### src/rtl/bottling_pkg.sv
`default_nettype none
// ============================================================================
// Module   : bottling_pkg
// Purpose  : State and error-cause encodings shared by the bottling control core
// Revision : 1.0
// ============================================================================
package bottling_pkg;

    typedef enum logic [2:0] {
        ST_SETTING   = 3'd0,
        ST_RUNNING   = 3'd1,
        ST_SWITCHING = 3'd2,
        ST_DONE      = 3'd3,
        ST_ERROR     = 3'd4,
        ST_FATAL     = 3'd5
    } state_t;

    localparam logic [1:0] c_ERR_NONE     = 2'd0;
    localparam logic [1:0] c_ERR_HOPPER   = 2'd1;
    localparam logic [1:0] c_ERR_CONVEYOR = 2'd2;
    localparam logic [1:0] c_ERR_SPILL    = 2'd3;

    function automatic int unsigned bcd_width(input int unsigned digits);
        return 4 * digits;
    endfunction

endpackage
`default_nettype wire

### src/rtl/bottling_ctrl_bcd_counter.sv
`default_nettype none
// ============================================================================
// Module   : bcd_counter
// Purpose  : Multi-digit BCD up-counter; eq flags that the next count hits target
// Revision : 1.0
// ============================================================================
module bcd_counter
    import bottling_pkg::*;
#(
    parameter int DIGITS = 3
) (
    input  logic                           clk_1khz,
    input  logic                           switch_clr,
    input  logic                           clr,
    input  logic                           inc,
    input  logic [bcd_width(DIGITS)-1:0]   target,
    output logic [bcd_width(DIGITS)-1:0]   q,
    output logic                           eq
);

    logic [bcd_width(DIGITS)-1:0] r_q;
    logic [bcd_width(DIGITS)-1:0] w_q_inc;
    logic [DIGITS-1:0]            w_carry;

    assign w_carry[0] = 1'b1;

    for (genvar i = 0; i < DIGITS; i++) begin : g_digit
        logic [3:0] w_d;
        assign w_d = r_q[4*i +: 4];
        assign w_q_inc[4*i +: 4] = !w_carry[i]     ? w_d  :
                                   (w_d == 4'd9)   ? 4'd0 : w_d + 4'd1;
        if (i < DIGITS - 1) begin : g_ripple
            assign w_carry[i+1] = w_carry[i] & (w_d == 4'd9);
        end
    end

    always_ff @(posedge clk_1khz or posedge switch_clr) begin
        if (switch_clr) begin
            r_q <= '0;
        end else if (clr) begin
            r_q <= '0;
        end else if (inc) begin
            r_q <= w_q_inc;
        end
    end

    assign q  = r_q;
    // Look-ahead compare lets the caller act on completion in the counting cycle.
    assign eq = (w_q_inc == target);

endmodule
`default_nettype wire

### src/rtl/bottling_ctrl.sv
`default_nettype none
// ============================================================================
// Module   : bottling_ctrl
// Purpose  : Pill/bottle BCD counting and fill/switch/fault sequencing
// Revision : 1.0
// ============================================================================
module bottling_ctrl
    import bottling_pkg::*;
#(
    parameter int PILL_DIGITS   = 3,
    parameter int BOTTLE_DIGITS = 2,
    parameter int TICK_DIV      = 1000,
    parameter int SWITCH_SEC    = 2,
    parameter int HOPPER_SEC    = 5,
    parameter int ERROR_SEC     = 10
) (
    input  logic                                 clk_1khz,
    input  logic                                 switch_clr,
    input  logic                                 start,
    input  logic                                 ack,
    input  logic                                 estop,
    input  logic                                 pill_in,
    input  logic                                 conveyor_ok,
    input  logic [bcd_width(PILL_DIGITS)-1:0]    target_pills,
    input  logic [bcd_width(BOTTLE_DIGITS)-1:0]  target_bottles,
    output logic [2:0]                           state,
    output logic [bcd_width(PILL_DIGITS)-1:0]    now_pills,
    output logic [bcd_width(BOTTLE_DIGITS)-1:0]  now_bottles,
    output logic [1:0]                           err_cause,
    output logic                                 bottle_done,
    output logic                                 chime
);

    localparam int c_MAX_SW_HOP = (SWITCH_SEC > HOPPER_SEC) ? SWITCH_SEC : HOPPER_SEC;
    localparam int c_MAX_SEC    = (c_MAX_SW_HOP > ERROR_SEC) ? c_MAX_SW_HOP : ERROR_SEC;
    localparam int c_SEC_W      = $clog2(c_MAX_SEC + 1);
    localparam int c_PRE_W      = $clog2(TICK_DIV);
    localparam logic [c_PRE_W-1:0] c_PRE_LAST = c_PRE_W'(TICK_DIV - 1);

    state_t                              r_state;
    logic [1:0]                          r_cause;
    logic                                r_done;
    logic                                r_chime;
    logic                                r_pill_prev;
    logic [bcd_width(PILL_DIGITS)-1:0]   r_tgt_pills;
    logic [bcd_width(BOTTLE_DIGITS)-1:0] r_tgt_bottles;
    logic [c_SEC_W-1:0]                  r_sec;
    logic [c_PRE_W-1:0]                  r_pre;

    state_t             w_next;
    logic [1:0]         w_next_cause;
    logic [c_SEC_W-1:0] w_load_sec;
    logic               w_pill_edge;
    logic               w_expire;
    logic               w_count;
    logic               w_pill_inc;
    logic               w_pill_clr;
    logic               w_pill_eq;
    logic               w_bot_inc;
    logic               w_bot_clr;
    logic               w_bot_eq;
    logic               w_latch;
    logic               w_reload;
    logic               w_done;

    assign w_pill_edge = pill_in & ~r_pill_prev;
    assign w_expire    = (r_sec == c_SEC_W'(1)) && (r_pre == c_PRE_LAST);

    always_comb begin
        w_next       = r_state;
        w_next_cause = r_cause;
        w_count      = 1'b0;
        w_pill_inc   = 1'b0;
        w_pill_clr   = 1'b0;
        w_bot_inc    = 1'b0;
        w_bot_clr    = 1'b0;
        w_latch      = 1'b0;
        w_reload     = 1'b0;
        w_done       = 1'b0;
        w_load_sec   = '0;

        if (estop) begin
            w_next       = ST_FATAL;
            w_next_cause = c_ERR_SPILL;
        end else begin
            case (r_state)
                ST_SETTING: begin
                    if (start && (|target_pills) && (|target_bottles)) begin
                        w_latch      = 1'b1;
                        w_pill_clr   = 1'b1;
                        w_bot_clr    = 1'b1;
                        w_next_cause = c_ERR_NONE;
                        w_next       = ST_RUNNING;
                    end
                end
                ST_RUNNING: begin
                    if (w_pill_edge) begin
                        w_count = 1'b1;
                    end else if (w_expire) begin
                        w_next       = ST_ERROR;
                        w_next_cause = c_ERR_HOPPER;
                    end
                end
                ST_SWITCHING: begin
                    if (w_pill_edge) begin
                        w_next       = ST_FATAL;
                        w_next_cause = c_ERR_SPILL;
                    end else if (w_expire) begin
                        if (conveyor_ok) begin
                            w_pill_clr = 1'b1;
                            w_next     = ST_RUNNING;
                        end else begin
                            w_next       = ST_ERROR;
                            w_next_cause = c_ERR_CONVEYOR;
                        end
                    end
                end
                ST_ERROR: begin
                    // Recovery takes priority over escalation when both land together.
                    if ((r_cause == c_ERR_HOPPER) && w_pill_edge) begin
                        w_count = 1'b1;
                    end else if ((r_cause == c_ERR_CONVEYOR) && conveyor_ok) begin
                        w_pill_clr = 1'b1;
                        w_next     = ST_RUNNING;
                    end else if (w_expire) begin
                        w_next = ST_FATAL;
                    end
                end
                ST_DONE, ST_FATAL: begin
                    if (ack) begin
                        w_next = ST_SETTING;
                    end
                end
                default: w_next = ST_SETTING;
            endcase
        end

        if (w_count) begin
            w_pill_inc = 1'b1;
            w_reload   = 1'b1;
            w_next     = ST_RUNNING;
            if (w_pill_eq) begin
                w_bot_inc = 1'b1;
                w_done    = 1'b1;
                w_next    = w_bot_eq ? ST_DONE : ST_SWITCHING;
            end
        end

        case (w_next)
            ST_RUNNING:   w_load_sec = c_SEC_W'(HOPPER_SEC);
            ST_SWITCHING: w_load_sec = c_SEC_W'(SWITCH_SEC);
            ST_ERROR:     w_load_sec = c_SEC_W'(ERROR_SEC);
            default:      w_load_sec = '0;
        endcase
    end

    always_ff @(posedge clk_1khz or posedge switch_clr) begin
        if (switch_clr) begin
            r_state       <= ST_SETTING;
            r_cause       <= c_ERR_NONE;
            r_done        <= 1'b0;
            r_chime       <= 1'b0;
            r_pill_prev   <= 1'b1;
            r_tgt_pills   <= '0;
            r_tgt_bottles <= '0;
            r_sec         <= '0;
            r_pre         <= '0;
        end else begin
            r_state     <= w_next;
            r_cause     <= w_next_cause;
            r_done      <= w_done;
            r_chime     <= (w_next == ST_RUNNING) && (r_state != ST_RUNNING);
            r_pill_prev <= pill_in;
            if (w_latch) begin
                r_tgt_pills   <= target_pills;
                r_tgt_bottles <= target_bottles;
            end
            // Seconds timer: reload on any state change or counted pill.
            if ((w_next != r_state) || w_reload) begin
                r_pre <= '0;
                r_sec <= w_load_sec;
            end else if (r_pre == c_PRE_LAST) begin
                r_pre <= '0;
                if (r_sec != '0) begin
                    r_sec <= r_sec - 1'b1;
                end
            end else begin
                r_pre <= r_pre + 1'b1;
            end
        end
    end

    bcd_counter #(.DIGITS(PILL_DIGITS)) u_pills (
        .clk_1khz   (clk_1khz),
        .switch_clr (switch_clr),
        .clr        (w_pill_clr),
        .inc        (w_pill_inc),
        .target     (r_tgt_pills),
        .q          (now_pills),
        .eq         (w_pill_eq)
    );

    bcd_counter #(.DIGITS(BOTTLE_DIGITS)) u_bottles (
        .clk_1khz   (clk_1khz),
        .switch_clr (switch_clr),
        .clr        (w_bot_clr),
        .inc        (w_bot_inc),
        .target     (r_tgt_bottles),
        .q          (now_bottles),
        .eq         (w_bot_eq)
    );

    assign state       = r_state;
    assign err_cause   = r_cause;
    assign bottle_done = r_done;
    assign chime       = r_chime;

endmodule
`default_nettype wire

### config.mk
export PLATFORM = asap7
export DESIGN_NAME = bottling_ctrl
export DESIGN_NICKNAME = d
export VERILOG_FILES = /design/src/rtl/bottling_pkg.sv /design/src/rtl/bottling_ctrl_bcd_counter.sv /design/src/rtl/bottling_ctrl.sv
export SDC_FILE = /design/constraint.sdc
export NUM_CORES = 1
export LEC_CHECK = 0
export BUFFER_PORTS_ARGS = -buffer_cell BUFx4_ASAP7_75t_R
export CORE_MARGIN = 1
export CORE_UTILIZATION = 60
export CORNER = WC
export DETAILED_ROUTE_END_ITERATION = 6
export GPL_ROUTABILITY_DRIVEN = 0
export PLACE_DENSITY = 0.84
export SYNTH_ARGS = -nofsm -noshare
export SYNTH_HDL_FRONTEND = slang
export SYNTH_SLANG_ARGS = --single-unit
export TNS_END_PERCENT = 50
### constraint.sdc
# times in ps, capacitances in fF
create_clock -name clk_1khz -period 874 [get_ports clk_1khz]
set_input_delay 174.8 -clock clk_1khz [delete_from_list [all_inputs] [get_ports clk_1khz]]
set_output_delay 174.8 -clock clk_1khz [all_outputs]
set_load 2 [all_outputs]
==> out/metrics.csv, run 1 <==
metric;value;unit
worst vdd ir;0.002282;V
maximum clock insertion buffer count;2;
Worst slew margin;38.51;%
count leader, synth;DFFASRHQNx1;
max_cap viols;0;
synthesis-to-layout area growth;15.69;%
synth top area cells;DFFASRHQNx1 (38%), OA21x2 (7.0%), NAND2x1 (5.3%);
detailed-routed wire length on M3;608;microns
top cells by count, synth;DFFASRHQNx1 (62), INVx1 (44), OA21x2 (43);
final hold vios;0;
final worst slack;99.10;ps
post-synth top area cell;DFFASRHQNx1;
post-synth top area share;37.58;%
top layer used by detailed routing;M5;
#FFs+latches synth;62;
via count;4738;
DIE HEIGHT;12.21;microns
H-Tree Depth;3;
combinational share of power;52.7;%
DR vias/cell;7.289;
Final setup viols;0;
Nets;601;
clock sinks;62;
Max Slew Vio Count;0;
outcome;finished, final reports clean;
Synth Instances;469;
vias in the first global route;4374;
M2 wire length;436;microns
CORE AREA;101.4;sq um
post-CTS resize count;0;
Lkg Pwr;739.1;nW
CP Launch Type;flip-flop;
Post CTS Setup Buffer Count;0;
grt total ovfl;0;
DP HPWL;933.7;microns
routed wire length;1229;microns
yosys warns;1;
# diodes;0;
Non-Filler Instances;650;
Post-Syn Area;62.55;sq um
Cells after DPL;637;
Netlist cell types;42;
Num CTS Buffers;9;
Tot Pwr;0.3536;mW
Worst EP required;941;ps
Fmax;1.290;GHz
share of cells above drive strength 1;34.90;%
crit path time final;774.9;ps
Initial Utilization;61.67;%
NetSw;0.1374;mW
die footprint;149.1;sq um
sequential power share;36.0;%
TritonCTS clock tree;built;
CTS clock-pin slew for the worst setup and hold paths;48;ps
root buffer cell;BUFx2;
asr flop ratio synth;100.0;%
final instance area;72.36;sq um
RSZ-0062 raised after global routing;false;
Setup TNS;0;ps
Mean Syn Cell Area;0.1334;sq um
WL M4;143;microns
Slew @ Worst Pin;196.8;ps
Place WS;112.1;ps
largest net degree at the start of global routing;35;
Sw Share;38.86;%
number of input and output port buffers inserted;53;
clock power share;11.2;%
period utilization;88.66;%
Avg WL per Cell;1.891;microns
HP Class;input pin to flip-flop;
I/O pin count;54;
post-route ant nets;0;
first-pass GRT wire length;2012;microns
latest clock arrival within the worst-skew pair;94;ps
# hold bufs at CTS;0;
Worst Path Arrival;842;ps
P per Cell Area;4887;nW/um^2
Critical Setup Path Class;flip-flop to flip-flop;
gr usage total;10.26;%
DRT Pass-1 Iters;3;
die width;12.21;microns
Main synth FF type;DFFASRHQNx1;
Rows;37;
Pint;0.2154;mW
number of remaining DRC errors;0;
sequential fraction of the synthesis area;37.58;%
crit-path max FO;13;
initial DRC count;151;
clk_skew;9.762;ps
crit end category;flip-flop;
r2r setup slk;99;ps
DP Area;71.11;sq um
-- registers in the layout, summed over array words and instances, names as in the netlist, 2 cells and up --
signal	count
u_pills.q	12
r_sec	4
r_tgt_bottles	8
err_cause	2
state	3
r_pre	10
r_tgt_pills	12
u_bottles.q	8
-- logic make-up (layout without fill, tap and decap cells) --
family / Yosys count / after routing / share of synthesized area (%)
buffers and inverters: 79 / 125 / 7.413
adders and majority gates: 1 / 1 / 0.2098
and+or+nand+nor: 185 / 185 / 28.14
DFF: 62 / 62 / 37.58
xor gates and xnor gates: 27 / 27 / 6.946
AOI/OAI and AO/OA: 114 / 114 / 19.65
other: 1 / 62 / 0.06993
-- final timing paths --
path	from	to	cells past startpoint
max reg2reg	u_pills.q[2]$_DFFE_PP0P_	r_pre[8]$_DFF_PP0_	10
max in group asynchronous	switch_clr	r_tgt_pills[3]$_DFFE_PP0P_	3
min reg2reg	r_tgt_bottles[2]$_DFFE_PP0P_	r_tgt_bottles[2]$_DFFE_PP0P_	2
max	u_pills.q[2]$_DFFE_PP0P_	r_pre[8]$_DFF_PP0_	10
min	pill_in	r_pill_prev$_DFF_PP1_	1
min in group asynchronous	switch_clr	r_tgt_bottles[7]$_DFFE_PP0P_	2
-- through the flow --
stage	hold WS, ps	utilization [%]
after floorplan	103.7	-
after global placement	107.5	70.11
after detailed placement	107.6	70.11
after CTS	84.17	71.35
after global routing	76.22	71.35
final	87.82	71.35
-- per-layer routing --
| metal | global-route usage (%) | vias to the layer above |
|---|---|---|
| M1 | - | 1780 |
| M2 | 23.83 | 2583 |
| M3 | 20.64 | 328 |
| M4 | 2.753 | 47 |
| M5 | 3.096 | 0 |
| M6 | 0 | 0 |
| M7 | 0 | - |
-- power by group through the flow --
stage / Sequential (mW) / Combinational (mW) / Clock (mW)
detailed placement: 0.129 / 0.185 / 0
CTS: 0.127 / 0.186 / 0.0401
global placement: 0.128 / 0.183 / 0
floorplan: 0.111 / 0.174 / 0
global route: 0.130 / 0.194 / 0.0423
finish: 0.127 / 0.186 / 0.0398
-- cell type report --
| cell class | instances | area [sq um] |
|---|---|---|
| clock inverters | 1 | 0.07290 |
| repair buffers | 59 | 5.847 |
| multi-input cells | 327 | 34.37 |
| tie cells | 62 | 2.712 |
| fillers | 545 | 29.06 |
| inverters | 53 | 2.522 |
| flip-flops and latches | 62 | 23.50 |
| well taps | 74 | 2.158 |
| clock buffers | 12 | 1.181 |
-- cell usage in the layout, fill, tap and decap left out, types with 10 or more instances in the layout --
cell / count
OR4x1: 14
BUFx4: 53
INVx1: 43
DFFASRHQNx1: 62
AND2x2: 21
TIEHIx1: 62
XNOR2x2: 18
NAND2x1: 38
BUFx2: 15
OA21x2: 43
OR5x1: 10
AND3x1: 33
AO21x1: 31
OR3x1: 27
NOR2x1: 11
-- critical path, cell delays in order, from the launching register on --
cell	delay [ps]
DFFASRHQNx1	170
INVx3	41
OR5x1	106
OA31x2	45
OR4x1	59
AO221x1	48
OR5x2	92
INVx3	38
AO21x2	49
AND2x4	41
AND4x2	52
Power figures use the tool's default switching activity.
==> run 2: changes to the inputs <==
- CORE_ASPECT_RATIO: unset -> 1.75
==> out/metrics.csv, run 2 (synthesis results as in run 1) <==
metric;value;unit;change
Setup TNS;0;ps;unchanged
Slew @ Worst Pin;189.5;ps;-7.234 ps
Worst slew margin;40.77;%;+2.3 points
share of cells above drive strength 1;35.01;%;+0.11 points
DP HPWL;1019;microns;+9.1%
via count;4774;;+0.76%
HP Class;input pin to flip-flop;;
P per Cell Area;4932;nW/um^2;+0.92%
Lkg Pwr;746.6;nW;+1.0%
I/O pin count;54;;unchanged
Post CTS Setup Buffer Count;0;;unchanged
post-route ant nets;0;;unchanged
# diodes;0;;unchanged
post-CTS resize count;0;;unchanged
Place WS;99.62;ps;-12.48 ps
crit-path max FO;11;;-2
DP Area;71.95;sq um;+1.2%
latest clock arrival within the worst-skew pair;89;ps;-5 ps
vias in the first global route;4500;;+2.9%
clk_skew;5.664;ps;-4.098 ps
Nets;602;;+0.17%
# hold bufs at CTS;0;;unchanged
r2r setup slk;119;ps;+20 ps
largest net degree at the start of global routing;41;;+17%
DIE HEIGHT;15.51;microns;+27%
Rows;49;;+32%
TritonCTS clock tree;built;;
CTS clock-pin slew for the worst setup and hold paths;31;ps;-17 ps
Initial Utilization;61.66;%;about the same
first-pass GRT wire length;2110;microns;+4.9%
crit end category;flip-flop;;
root buffer cell;BUFx4;;
period utilization;86.43;%;-2.2 points
die footprint;150.7;sq um;+1.1%
CORE AREA;101.4;sq um;about the same
die width;9.718;microns;-20%
clock sinks;62;;unchanged
gr usage total;10.68;%;+0.42 points
grt total ovfl;0;;unchanged
final worst slack;118.6;ps;+19.53 ps
Avg WL per Cell;1.963;microns;+3.8%
final hold slack;100.6;ps;+12.79 ps
synthesis-to-layout area growth;17.34;%;
commonest non-fill, non-tap cells in the layout;DFFASRHQNx1 (62), TIEHIx1 (62), BUFx4 (62);;
worst vdd ir;0.001478;V;-35%
RSZ-0062 raised after global routing;false;;
CP Launch Type;flip-flop;;
DR vias/cell;7.073;;-3.0%
outcome;finished, final reports clean;;
Critical Setup Path Class;flip-flop to flip-flop;;
fin util;72.35;%;+1.0 points
routed wire length;1325;microns;+7.8%
Final setup viols;0;;unchanged
crit path time final;755.4;ps;-19.53 ps
Worst EP required;934;ps;-7 ps
final instance area;73.40;sq um;+1.4%
number of input and output port buffers inserted;53;;unchanged
Fmax;1.324;GHz;+2.6%
final hold vios;0;;unchanged
Max Slew Vio Count;0;;unchanged
number of remaining DRC errors;0;;unchanged
Num CTS Buffers;9;;unchanged
initial DRC count;65;;-57%
Worst Path Arrival;815;ps;-26 ps
DRT Pass-1 Iters;4;;+1
maximum clock insertion buffer count;2;;unchanged
H-Tree Depth;3;;unchanged
max_cap viols;0;;unchanged
==> run 2: cell types whose count changed in the layout (fill, tap and decap cells not counted) <==
cell,before,now
BUFx8,3,1
BUFx6f,0,1
BUFx4,53,62
BUFx10,0,1
BUFx2,15,7
==> run 2: final cells by class <==
type                    count  area, sq um
clock buffers              12        1.371
clock inverters             1      0.07290
fillers                   537        28.05
inverters                  53        2.522
multi-input cells         327        34.37
flip-flops and latches     62        23.50
well taps                  98        2.858
tie cells                  62        2.712
repair buffers             60        5.992
==> run 2: metal layers <==
layer	routed length [microns]	global-route usage [%]	part of all wire [%]	vias to the layer above
M1	-	-	-	1781
M3	764	24.87	58	303
M2	391	20.30	30	2625
M6	0	0	0	0
M4	107	1.852	8.1	65
M5	62	4.343	4.7	0
M7	0	0	0	-
==> run 2: worst max-delay path, cell delays in order (launching register included) <==
cell and delay (ps):
DFFASRHQNx1 131, INVx2 48, AND5x2 92, AND4x1 71, XNOR2x2 61, AO211x2 37, OR5x2 98, INVx3 38
AO21x2 49, AND2x4 42, AND4x2 52
==> run 2: report_power, final <==
part / leakage [nW] / switching (mW) / internal, mW / total (mW)
logic: 578 / 0.0846 / 0.108 / 0.193
registers: 145 / 0.0327 / 0.0915 / 0.124
clock network: 24.4 / 0.0224 / 0.0224 / 0.0449
==> run 2: path summary, 6_finish.rpt <==
check                                             start                           end  depth (start not counted)
max                            u_pills.q[3]$_DFFE_PP0P_            r_pre[5]$_DFF_PP0_                         10
min                                             pill_in         r_pill_prev$_DFF_PP1_                          1
max reg2reg                    u_pills.q[3]$_DFFE_PP0P_            r_pre[5]$_DFF_PP0_                         10
min reg2reg                r_tgt_bottles[4]$_DFFE_PP0P_  r_tgt_bottles[4]$_DFFE_PP0P_                          2
max in group asynchronous                    switch_clr  r_tgt_bottles[3]$_DFFE_PP0P_                          3
min in group asynchronous                    switch_clr            r_pre[0]$_DFF_PP0_                          2
==> run 2: stage by stage <==
step           cells  power (mW)
3_5_place_dp     662      0.3162
2_1_floorplan    530      0.2849
3_3_place_gp     662      0.3139
4_1_cts          675      0.3608
6_report         675      0.3620
5_1_grt          675      0.3737
